[config.mk]
export PLATFORM = ihp-sg13g2
export DESIGN_NAME = adc_spi_sampler
export DESIGN_NICKNAME = d
export VERILOG_FILES = /design/src/rtl/adc_pkg.sv /design/src/rtl/adc_rate_gen.sv /design/src/rtl/adc_spi_sampler.sv
export SDC_FILE = /design/constraint.sdc
export NUM_CORES = 1
export LEC_CHECK = 0
export BUFFER_PORTS_ARGS = -buffer_cell sg13g2_buf_2
export CORE_ASPECT_RATIO = 0.9
export CORE_UTILIZATION = 53
export DETAILED_ROUTE_END_ITERATION = 8
export GPL_TIMING_DRIVEN = 0
export PLACE_DENSITY = 0.77
export SLEW_MARGIN = 20
export SYNTH_ARGS = -nofsm -noshare
export SYNTH_HDL_FRONTEND = slang
export SYNTH_HIERARCHICAL = 1
export SYNTH_SLANG_ARGS = --single-unit
[constraint.sdc]
create_clock -name clk -period 1.3 [get_ports clk]
set_input_delay 0.065 -clock clk [delete_from_list [all_inputs] [get_ports clk]]
set_output_delay 0.065 -clock clk [all_outputs]
set_load 0.1 [all_outputs]
[src/rtl/adc_pkg.sv]
`default_nettype none
// ============================================================================
// Module   : adc_pkg
// Purpose  : Shared frame constants, FSM state type and DIN helper for the
//            ADC SPI sampler.
// Revision : 1.0 - initial release
// ============================================================================
package adc_pkg;

  localparam int LEAD_ZEROS = 4;
  localparam int DATA_BITS  = 12;
  localparam int FRAME_BITS = LEAD_ZEROS + DATA_BITS;
  localparam int ADDR_POS   = 2;
  localparam int ADDR_BITS  = 3;

  typedef enum logic [2:0] {
    IDLE  = 3'd0,
    SETUP = 3'd1,
    SHIFT = 3'd2,
    HOLD  = 3'd3,
    DONE  = 3'd4
  } state_e;

  // Level driven on DIN during bit-period idx: the mux address sits MSB first
  // starting at ADDR_POS, every other position is zero.
  function automatic logic mosi_bit(input logic [ADDR_BITS-1:0] addr,
                                    input logic [3:0]           idx);
    int         k;
    logic [1:0] sel;
    logic       res;
    res = 1'b0;
    sel = 2'd0;
    k   = int'(idx) - ADDR_POS;
    if (k >= 0 && k < ADDR_BITS) begin
      sel = 2'(ADDR_BITS - 1 - k);
      res = addr[sel];
    end
    return res;
  endfunction

endpackage
`default_nettype wire

[src/rtl/adc_rate_gen.sv]
`default_nettype none
// ============================================================================
// Module   : adc_rate_gen
// Purpose  : Sample-rate counter; one-cycle tick every SAMPLE_PERIOD clocks
//            while enabled, parked at zero while disabled.
// Revision : 1.0 - initial release
// ============================================================================
module adc_rate_gen
  import adc_pkg::*;
#(
  parameter int SAMPLE_PERIOD = 2500
) (
  input  logic clk,
  input  logic rst,
  input  logic i_en,
  output logic o_tick
);

  localparam int                 c_cnt_w = $clog2(SAMPLE_PERIOD);
  localparam logic [c_cnt_w-1:0] c_last  = c_cnt_w'(SAMPLE_PERIOD - 1);

  logic [c_cnt_w-1:0] cnt_q;
  logic [c_cnt_w-1:0] cnt_d;
  logic               w_wrap;

  assign w_wrap = (cnt_q == c_last);
  assign o_tick = i_en & w_wrap;

  always_comb begin
    cnt_d = cnt_q;
    if (!i_en || w_wrap) begin
      cnt_d = '0;
    end else begin
      cnt_d = cnt_q + 1'b1;
    end
  end

  always_ff @(posedge clk) begin
    if (rst) begin
      cnt_q <= '0;
    end else begin
      cnt_q <= cnt_d;
    end
  end

endmodule
`default_nettype wire

[src/rtl/adc_spi_sampler.sv]
`default_nettype none
// ============================================================================
// Module   : adc_spi_sampler
// Purpose  : Periodically reads one channel of a 16-clock-frame 12-bit SPI
//            ADC and presents the sample with a one-cycle ready strobe.
// Revision : 1.0 - initial release
// ============================================================================
module adc_spi_sampler
  import adc_pkg::*;
#(
  parameter int CLK_DIV       = 8,
  parameter int SAMPLE_PERIOD = 2500,
  parameter int CHANNEL       = 0
) (
  input  logic                 clk,
  input  logic                 rst,
  input  logic                 en,
  input  logic                 soc,
  input  logic                 adc_miso,
  output logic                 adc_sclk,
  output logic                 adc_cs_n,
  output logic                 adc_mosi,
  output logic [DATA_BITS-1:0] adc_data,
  output logic                 adc_ready,
  output logic                 busy,
  output logic                 overrun
);

  localparam int                   c_cnt_w      = $clog2(CLK_DIV + 1);
  localparam logic [c_cnt_w-1:0]   c_half_last  = c_cnt_w'(CLK_DIV - 1);
  localparam logic [c_cnt_w-1:0]   c_setup_last = c_cnt_w'(CLK_DIV);
  localparam logic [3:0]           c_bit_last   = 4'(FRAME_BITS - 1);
  localparam logic [ADDR_BITS-1:0] c_addr       = ADDR_BITS'(CHANNEL);

  state_e               state_q, state_d;
  logic [c_cnt_w-1:0]   cnt_q, cnt_d;
  logic [3:0]           bit_q, bit_d;
  logic [DATA_BITS-1:0] shift_q, shift_d;
  logic                 sclk_q, sclk_d;
  logic                 cs_n_q, cs_n_d;
  logic                 mosi_q, mosi_d;
  logic [DATA_BITS-1:0] data_q, data_d;
  logic                 ready_q, ready_d;
  logic                 busy_q, busy_d;
  logic                 overrun_q, overrun_d;

  logic                 w_tick;
  logic                 w_start;

  adc_rate_gen #(
    .SAMPLE_PERIOD (SAMPLE_PERIOD)
  ) u_rate_gen (
    .clk    (clk),
    .rst    (rst),
    .i_en   (en),
    .o_tick (w_tick)
  );

  assign w_start = w_tick | soc;

  always_comb begin
    state_d   = state_q;
    cnt_d     = cnt_q;
    bit_d     = bit_q;
    shift_d   = shift_q;
    sclk_d    = sclk_q;
    cs_n_d    = cs_n_q;
    mosi_d    = mosi_q;
    data_d    = data_q;
    ready_d   = 1'b0;
    busy_d    = busy_q;
    overrun_d = overrun_q;

    // DONE counts as occupied: a start there is dropped, not queued.
    if (w_start && state_q != IDLE) begin
      overrun_d = 1'b1;
    end

    unique case (state_q)
      IDLE: begin
        if (w_start) begin
          state_d = SETUP;
          cnt_d   = '0;
          cs_n_d  = 1'b0;
          busy_d  = 1'b1;
          sclk_d  = 1'b1;
        end
      end

      // One cycle longer than a half-period so CS-to-SCLK setup always
      // exceeds CLK_DIV and the CS window totals 34*CLK_DIV+1 cycles.
      SETUP: begin
        if (cnt_q == c_setup_last) begin
          state_d = SHIFT;
          cnt_d   = '0;
          bit_d   = '0;
          sclk_d  = 1'b0;
          mosi_d  = mosi_bit(c_addr, 4'd0);
        end else begin
          cnt_d = cnt_q + 1'b1;
        end
      end

      SHIFT: begin
        if (cnt_q == c_half_last) begin
          cnt_d = '0;
          if (!sclk_q) begin
            // Leading zeros fall off the top after the full 16 shifts.
            sclk_d  = 1'b1;
            shift_d = {shift_q[DATA_BITS-2:0], adc_miso};
          end else if (bit_q == c_bit_last) begin
            state_d = HOLD;
          end else begin
            bit_d  = bit_q + 4'd1;
            sclk_d = 1'b0;
            mosi_d = mosi_bit(c_addr, bit_q + 4'd1);
          end
        end else begin
          cnt_d = cnt_q + 1'b1;
        end
      end

      HOLD: begin
        if (cnt_q == c_half_last) begin
          state_d = DONE;
          cs_n_d  = 1'b1;
          busy_d  = 1'b0;
          ready_d = 1'b1;
          mosi_d  = 1'b0;
          data_d  = shift_q;
        end else begin
          cnt_d = cnt_q + 1'b1;
        end
      end

      DONE: begin
        state_d = IDLE;
      end

      default: begin
        state_d = IDLE;
      end
    endcase
  end

  always_ff @(posedge clk) begin
    if (rst) begin
      state_q   <= IDLE;
      cnt_q     <= '0;
      bit_q     <= '0;
      shift_q   <= '0;
      sclk_q    <= 1'b1;
      cs_n_q    <= 1'b1;
      mosi_q    <= 1'b0;
      data_q    <= '0;
      ready_q   <= 1'b0;
      busy_q    <= 1'b0;
      overrun_q <= 1'b0;
    end else begin
      state_q   <= state_d;
      cnt_q     <= cnt_d;
      bit_q     <= bit_d;
      shift_q   <= shift_d;
      sclk_q    <= sclk_d;
      cs_n_q    <= cs_n_d;
      mosi_q    <= mosi_d;
      data_q    <= data_d;
      ready_q   <= ready_d;
      busy_q    <= busy_d;
      overrun_q <= overrun_d;
    end
  end

  assign adc_sclk  = sclk_q;
  assign adc_cs_n  = cs_n_q;
  assign adc_mosi  = mosi_q;
  assign adc_data  = data_q;
  assign adc_ready = ready_q;
  assign busy      = busy_q;
  assign overrun   = overrun_q;

endmodule
`default_nettype wire

==> Implementation_results.wiki, run 1 <==
{| class="wikitable"
! Metric !! Value
|-
| Outcome || finished, violations left
|-
| Violations in the final reports || setup timing
|-
| Peak supply drop || 0.00487 V
|-
| Count of cell types in the netlist || 38
|-
| Vias/cell || 5.40
|-
| Layout Area Growth over Synthesis || 24.8%
|-
| HPWL reported at the end of detailed placement || 5.79 mm
|-
| Placed cell areas || 5330 µm²
|-
| Vias after detailed routing || 2208
|-
| Largest incremental delay on the critical path || 0.20 ns
|-
| Critical Path Fanout Max || 3
|-
| Share of the clock period used by the worst path after layout || 100%
|-
| Xor/xnor share of the synthesized area || 3.71%
|-
| Main flop type after synthesis || dfrbpq_1
|-
| Most frequent cells after synthesis || nand2_1, dfrbpq_1, a21oi_1
|-
| Total number of clock tree sinks || 52
|-
| Number of max-fanout violations in the final report || 0
|-
| Total number of cells along the worst setup path || 9
|-
| Worst path top cell family by delay || simple AND/OR/NAND/NOR gates
|-
| Count of final setup violators || 2
|-
| Unrepaired setup endpoints after global routing || true
|-
| Number of buffers and inverters on the critical path || 1
|-
| Data required time at the worst endpoint || 1.41 ns
|-
| Number of synthesis warnings || 4
|-
| Die outline width || 134 µm
|-
| Worst hold path type || primary input to register
|-
| Flip-flop and latch count after synthesis || 52
|-
| Core Footprint || 8600 µm²
|-
| Syn Inst Count || 279
|-
| Final instance area || 5850 µm²
|-
| Worst reg2reg endpoint || cnt_q[1]
|-
| Inserted tap cell count || 0
|-
| Data arrival time of the worst path || 1.41 ns
|-
| Multiplexer share of the synthesized area || 0.774%
|-
| Leading cell type by number of instances after synthesis || nand2_1
|-
| Worst-Skew Late Latency || 0.24 ns
|-
| Fraction of layout instances using a drive strength above 1 || 17.8%
|-
| Hold Path Stages || 3
|-
| Final Hold Violating Endpoints || 0
|-
| Final net count || 412
|-
| Number of placement rows || 23
|-
| Sequential fraction of the synthesis area || 54.3%
|-
| Synthesized-area fraction occupied by ao, oa, aoi and oai cells || 9.71%
|-
| Max Clock Skew || 0.00699 ns
|-
| R2R Setup Slk || -0.003 ns
|-
| Clock tree root buffer cell || buf_4
|-
| Leading post-synthesis cells by cell area || dfrbpq_1, nand2_1, a21oi_1, nor2_1, xnor2_1
|-
| Worst-case reg-to-reg path depth || 9
|-
| Final antenna-violating net count || 0
|-
| Grt total ovfl || 0
|-
| Max capacitance violation total || 0
|-
| Final min period || 1.30 ns
|-
| Endpoint kind of the worst setup timing path || register
|-
| Area of the die || 16700 µm²
|-
| Wirelength, routed || 8.24 mm
|-
| Total standard cell area after synthesis || 4690 µm²
|-
| Maximum clock path buffer count || 2
|-
| Startpoint of the most critical register-to-register path || u_rate_gen/cnt_q[1]
|-
| Maximum clock frequency || 768 MHz
|-
| First-pass GRT wire length || 12.7 mm
|-
| Global router's overall resource usage || 6.80%
|-
| Post-Synthesis Mean Instance Area || 16.8 µm²
|-
| Basic-gate share of the synthesized area counting and, or, nand and nor cells || 25.8%
|-
| # IOs || 23
|-
| Clock slew at the register clock pins of the worst setup and hold paths || 0.05 ns
|-
| Drt pass-1 iters || 4
|-
| List of cells traversed by the critical path || nand4_1 -> buf_2 -> nor4_2 -> and3_1 -> or2_1 -> nor2b_2 -> or3_1 -> o21ai_1 -> a21oi_1
|-
| P per Cell Area || 501 nW/µm²
|-
| Inserted Clock Buffers || 9
|-
| Number of inserted diodes || 0
|-
| Count of H-tree levels built during CTS || 3
|-
| DR DRC count || 0
|-
| Number of global-route vias before repair || 2141
|-
| Leakage power summed over all cells || 203 nW
|-
| IO buf count || 21
|-
| Routability cong. || 0.476
|-
| Pre-CTS setup slack || -0.237 ns
|-
| Util after Layout || 68.1%
|-
| Total power || 2.93 mW
|-
| Violation count after the first detailed-routing iteration || 130
|-
| Vertical die dimension || 124 µm
|-
| Share of the synthesized area in the top cell type || 54.3%
|-
| TritonCTS clock tree || built
|-
| Library cell contributing the largest single delay on the critical path || dfrbpq_2
|-
| Initial cell density of the core || 54.6%
|-
| Pins over their slew limit || 0
|-
| Kind of start point of the critical path || register
|-
| Critical Path Sink || cnt_q[1]
|-
| Number of antenna violations at the first check in global routing || 0
|-
| Transition time at the pin with the least slew margin || 0.362 ns
|-
| Pin count of the biggest net entering global routing || 9
|-
| Crit path kind || register to register
|-
| Largest area contributor in the synthesized netlist || dfrbpq_1
|-
| Average detailed-routed wire length per instance || 20.1 µm
|-
| Smallest setup slack after layout || -0.00266 ns
|-
| Launching instance or port of the critical path || u_rate_gen/cnt_q[1]
|-
| Main combinational cell family by area after synthesis || simple AND/OR/NAND/NOR gates
|-
| Normalized max-slew margin || 85.6%
|}
[metrics by stage]
stage / cells / setup TNS, ns / hold WS [ns]
2_1_floorplan: 329 / 0 / 0.175
4_1_cts: 385 / 0 / 0.0615
3_3_place_gp: 350 / -0.800 / 0.246
6_report: 409 / -0.00506 / 0.0772
5_1_grt: 409 / -0.558 / 0.0589
3_5_place_dp: 362 / -3.89 / 0.253
[tightest hold or removal path: cells and delay by family]
kind                   cells  cell delay [ns]
buffers and inverters      1             0.09
AOI/OAI and AO/OA          1             0.07
and+or+nand+nor            1             0.06
[cell type report]
type	instances	area (µm²)
fill	408	2750
clock buffer	9	131
multi-input combinational	200	1920
tie	53	385
timing repair buffer	67	573
sequential	52	2560
buffer	14	207
clock inverter	4	21.8
inverter	10	56.2
[power by group]
| group | switching [mW] | total (mW) | internal [mW] |
|---|---|---|---|
| Sequential | 0.00658 | 2.17 | 2.17 |
| Clock | 0.350 | 0.615 | 0.265 |
| Combinational | 0.0974 | 0.143 | 0.0457 |
| Total | 0.454 | 2.93 | 2.48 |
[kinds of logic (layout without fill, tap and decap cells)]
group                     count (synthesis)  in the layout
DFF                                      52             52
xor gates and xnor gates                 12             12
and+or+nand+nor                         140            140
AOI/OAI and AO/OA                        46             46
muxes                                     2              2
other                                     3             53
buffers and inverters                    24            104
[how the worst min path moves through the flow]
stage                        start          to  slack (ns)
final                          rst    bit_q[0]        0.08
after CTS                      rst    bit_q[0]        0.06
after detailed placement  adc_miso  shift_q[0]        0.25
after global routing           rst    bit_q[0]        0.06
after floorplan           adc_miso  shift_q[0]        0.18
after global placement    adc_miso  shift_q[0]        0.25
[sequential cells by signal (all words and copies together) (netlist names), 3 cells and up]
| signal | flops |
|---|---|
| adc_data | 12 |
| shift_q | 12 |
| u_rate_gen/cnt_q | 12 |
| bit_q | 4 |
| cnt_q | 4 |
| state_q | 3 |
[what timing repair did]
action,in CTS,in global routing
setup buffers,9,24
gates resized for setup,12,17
hold endpoints to repair,1,0
hold buffers,1,0
setup endpoints to repair,36,28
pin swaps,5,14
[metal layers]
metal	global-route usage, %	wire [µm]
Metal5	0	0
Metal3	10.5	3320
Metal2	17.5	4610
Metal4	0	310
[cells in the final DEF (no fill, tap or decap), types with 6 or more instances in the layout]
| cell | count |
|---|---|
| a21oi_1 | 29 |
| buf_1 | 43 |
| buf_2 | 28 |
| buf_4 | 13 |
| dfrbpq_1 | 44 |
| dfrbpq_2 | 8 |
| inv_1 | 13 |
| nand2_1 | 55 |
| nand3_1 | 6 |
| nand4_1 | 7 |
| nor2_1 | 25 |
| nor3_1 | 9 |
| o21ai_1 | 7 |
| tiehi | 52 |
| xnor2_1 | 9 |
(Power assumes the default switching activity.)
==> run 2, diff against run 1 <==
--- a/config.mk
+++ b/config.mk
@@ -11,6 +11,7 @@
 export DETAILED_ROUTE_END_ITERATION = 8
 export GPL_TIMING_DRIVEN = 0
 export PLACE_DENSITY = 0.77
+export RECOVER_POWER = 50
 export SLEW_MARGIN = 20
 export SYNTH_ARGS = -nofsm -noshare
 export SYNTH_HDL_FRONTEND = slang
==> run 2 against run 1 <==
  * The run still ends with setup timing unresolved
  * Sequential share of layout area grew 0.25 points
  * Critical path depth decreased by 1
  * Cell area down 0.56%
  * Register-to-register slack barely moved
  * Routed wire length barely moved
  * Clock power about the same
  * Setup slack worse by 0.0093 ns
  * Clock-buffer cell count unchanged
  * Critical path type unchanged
  * Highest routed layer unchanged
==> Implementation_results.wiki, run 2 (synthesized netlist as in run 1, its figures left out) <==
{| class="wikitable"
! Metric !! Value
|-
| Fraction of layout instances using a drive strength above 1 || 13.4% (was 17.8%)
|-
| Max Clock Skew || 0.00731 ns (was 0.00699 ns)
|-
| Final net count || 412 (unchanged)
|-
| Number of max-fanout violations in the final report || 0 (unchanged)
|-
| Vias after detailed routing || 2207 (was 2208)
|-
| Die outline width || 134 µm (unchanged)
|-
| Largest incremental delay on the critical path || 0.20 ns (about the same)
|-
| Kind of start point of the critical path || register (unchanged)
|-
| Commonest cells after routing, fill and taps aside || buf_1, nand2_1, tiehi (was nand2_1, tiehi, dfrbpq_1)
|-
| Inserted Clock Buffers || 9 (unchanged)
|-
| First-pass GRT wire length || 12.7 mm (unchanged)
|-
| Grt total ovfl || 0 (unchanged)
|-
| Routability cong. || 0.476 (unchanged)
|-
| Area of the die || 16700 µm² (unchanged)
|-
| Pre-CTS setup slack || -0.237 ns (unchanged)
|-
| Layout Area Growth over Synthesis || 24.1% (was 24.8%)
|-
| Number of placement rows || 23 (unchanged)
|-
| Switching share of power || 15.5% (about the same)
|-
| List of cells traversed by the critical path || buf_8 -> buf_1 -> nor2b_2 -> nand4_1 -> buf_1 -> a22oi_1 -> mux2_1 -> nor2_1 (was nand4_1 -> buf_2 -> nor4_2 -> and3_1 -> or2_1 -> nor2b_2 -> or3_1 -> o21ai_1 -> a21oi_1)
|-
| HPWL reported at the end of detailed placement || 5.79 mm (unchanged)
|-
| P per Cell Area || 503 nW/µm² (was 501 nW/µm²)
|-
| Clock tree root buffer cell || buf_4 (unchanged)
|-
| Final standard cell count with taps included and fillers excluded || 409 (unchanged)
|-
| Unrepaired setup endpoints after global routing || true (unchanged)
|-
| Combinational group share of total power || 4.8% (was 4.9%)
|-
| Data required time at the worst endpoint || 1.42 ns (was 1.41 ns)
|-
| Average detailed-routed wire length per instance || 20.2 µm (was 20.1 µm)
|-
| Smallest setup slack after layout || -0.0120 ns (was -0.00266 ns)
|-
| # IOs || 23 (unchanged)
|-
| Inserted tap cell count || 0 (unchanged)
|-
| Critical Path Fanout Max || 8 (was 3)
|-
| Switch Pwr || 0.453 mW (was 0.454 mW)
|-
| Clock share of power || 21.0% (about the same)
|-
| Drt pass-1 iters || 4 (unchanged)
|-
| Vertical die dimension || 124 µm (unchanged)
|-
| Core Footprint || 8600 µm² (unchanged)
|-
| Maximum clock frequency || 762 MHz (was 768 MHz)
|-
| Final Hold Violating Endpoints || 0 (unchanged)
|-
| Normalized max-slew margin || 82.9% (was 85.6%)
|-
| Violations in the final reports || setup timing (unchanged)
|-
| Final antenna-violating net count || 0 (unchanged)
|-
| Crit path kind || register to register (unchanged)
|-
| Worst-Skew Late Latency || 0.24 ns (about the same)
|-
| Peak supply drop || 0.00487 V (about the same)
|-
| Count of H-tree levels built during CTS || 3 (unchanged)
|-
| Library cell contributing the largest single delay on the critical path || dfrbpq_1 (was dfrbpq_2)
|-
| Max capacitance violation total || 0 (unchanged)
|-
| Share of the clock period used by the worst path after layout || 101% (was 100%)
|-
| Initial cell density of the core || 54.6% (unchanged)
|-
| Dpl cells || 362 (unchanged)
|-
| Hold Path Stages || 3 (unchanged)
|-
| Wirelength, routed || 8.24 mm (about the same)
|-
| Transition time at the pin with the least slew margin || 0.429 ns (was 0.362 ns)
|-
| Part of the power in registers || 74.2% (was 74.1%)
|-
| IO buf count || 21 (unchanged)
|-
| Endpoint kind of the worst setup timing path || register (unchanged)
|-
| Pin count of the biggest net entering global routing || 9 (unchanged)
|-
| DR DRC count || 0 (unchanged)
|-
| Violation count after the first detailed-routing iteration || 126 (was 130)
|-
| Total number of clock tree sinks || 52 (unchanged)
|-
| Cell-internal power || 2.47 mW (was 2.48 mW)
|-
| Worst-case reg-to-reg path depth || 8 (was 9)
|-
| Maximum clock path buffer count || 2 (unchanged)
|-
| Clock slew at the register clock pins of the worst setup and hold paths || 0.05 ns (about the same)
|-
| Number of global-route vias before repair || 2141 (unchanged)
|-
| TritonCTS clock tree || built (unchanged)
|-
| Leakage power summed over all cells || 202 nW (was 203 nW)
|-
| Number of antenna violations at the first check in global routing || 0 (unchanged)
|-
| Global router's overall resource usage || 6.80% (unchanged)
|-
| Final min period || 1.31 ns (was 1.30 ns)
|-
| Total power || 2.93 mW (about the same)
|-
| Util after Layout || 67.7% (was 68.1%)
|-
| Data arrival time of the worst path || 1.43 ns (was 1.41 ns)
|-
| Worst hold margin || 0.0759 ns (was 0.0772 ns)
|-
| Outcome || finished, violations left (unchanged)
|-
| Worst hold path type || primary input to register (unchanged)
|-
| Fill cell total of the finished layout || 418 (was 408)
|-
| Vias/cell || 5.40 (about the same)
|-
| Count of final setup violators || 3 (was 2)
|-
| Pins over their slew limit || 0 (unchanged)
|-
| Leading cell type in the layout, fill and taps excluded || buf_1 (was nand2_1)
|-
| Number of inserted diodes || 0 (unchanged)
|-
| Most numerous cell on the critical path || buf_1
|}
-- run 2: cell types whose count changed in the layout (fill, tap and decap cells not counted) --
cell,previous run,this run
buf_1,43,61
buf_2,28,10
-- run 2: final timing paths --
check | start | to | slack [ns]
worst max-delay path | state_q[0] | bit_q[1] | -0.01
worst min register to register | overrun | overrun | 0.29
worst max register to register | state_q[0] | bit_q[1] | -0.01
worst min-delay path | rst | bit_q[0] | 0.08
-- run 2: timing repair --
item	CTS	global route
pin swaps	5	14
hold endpoints to repair	1	0
setup endpoints to repair	36	28
setup buffers	9	24
gates resized for setup	12	17
hold buffers	1	0
-- run 2: cell type report --
type / count / area (µm²) / area share (%)
clock buffers: 9 / 131 / 2.25
multi-input cells: 200 / 1920 / 32.9
clock inverters: 4 / 21.8 / 0.374
tie cells: 53 / 385 / 6.61
repair buffers: 67 / 541 / 9.29
inverters: 10 / 56.2 / 0.967
plain buffers: 14 / 207 / 3.55
flip-flops and latches: 52 / 2560 / 44.0
-- run 2: per-layer routing --
metal | GRT usage, % | share of wire (%) | routed length (µm) | vias up
Metal1 | - | - | - | 1184
Metal2 | 17.5 | 56 | 4610 | 956
Metal3 | 10.5 | 40 | 3310 | 67
Metal4 | 0 | 3.9 | 319 | 0
Metal5 | 0 | 0 | 0 | -
-- run 2: power groups by stage --
stage	sequential, mW	combinational (mW)	clock, mW
after detailed placement	2.20	0.123	0
after floorplan	2.22	0.0719	0
after global routing	2.17	0.155	0.700
final	2.17	0.141	0.614
after global placement	2.20	0.117	0
after CTS	2.17	0.128	0.639
-- run 2: per-stage QoR --
step	TNS, ns	cell area, µm²
global route	-1.35	5820
CTS	0	5590
floorplan	0	5050
detailed placement	-3.89	5330
finish	-0.0180	5820
global placement	-0.800	5240
-- run 2: critical path, delay by kind of cell (launching register included) --
kind            cells  cell delay [ns]
flops               1             0.20
buf+inv             3             0.37
simple gates        3             0.41
compound gates      1             0.10
mux                 1             0.13
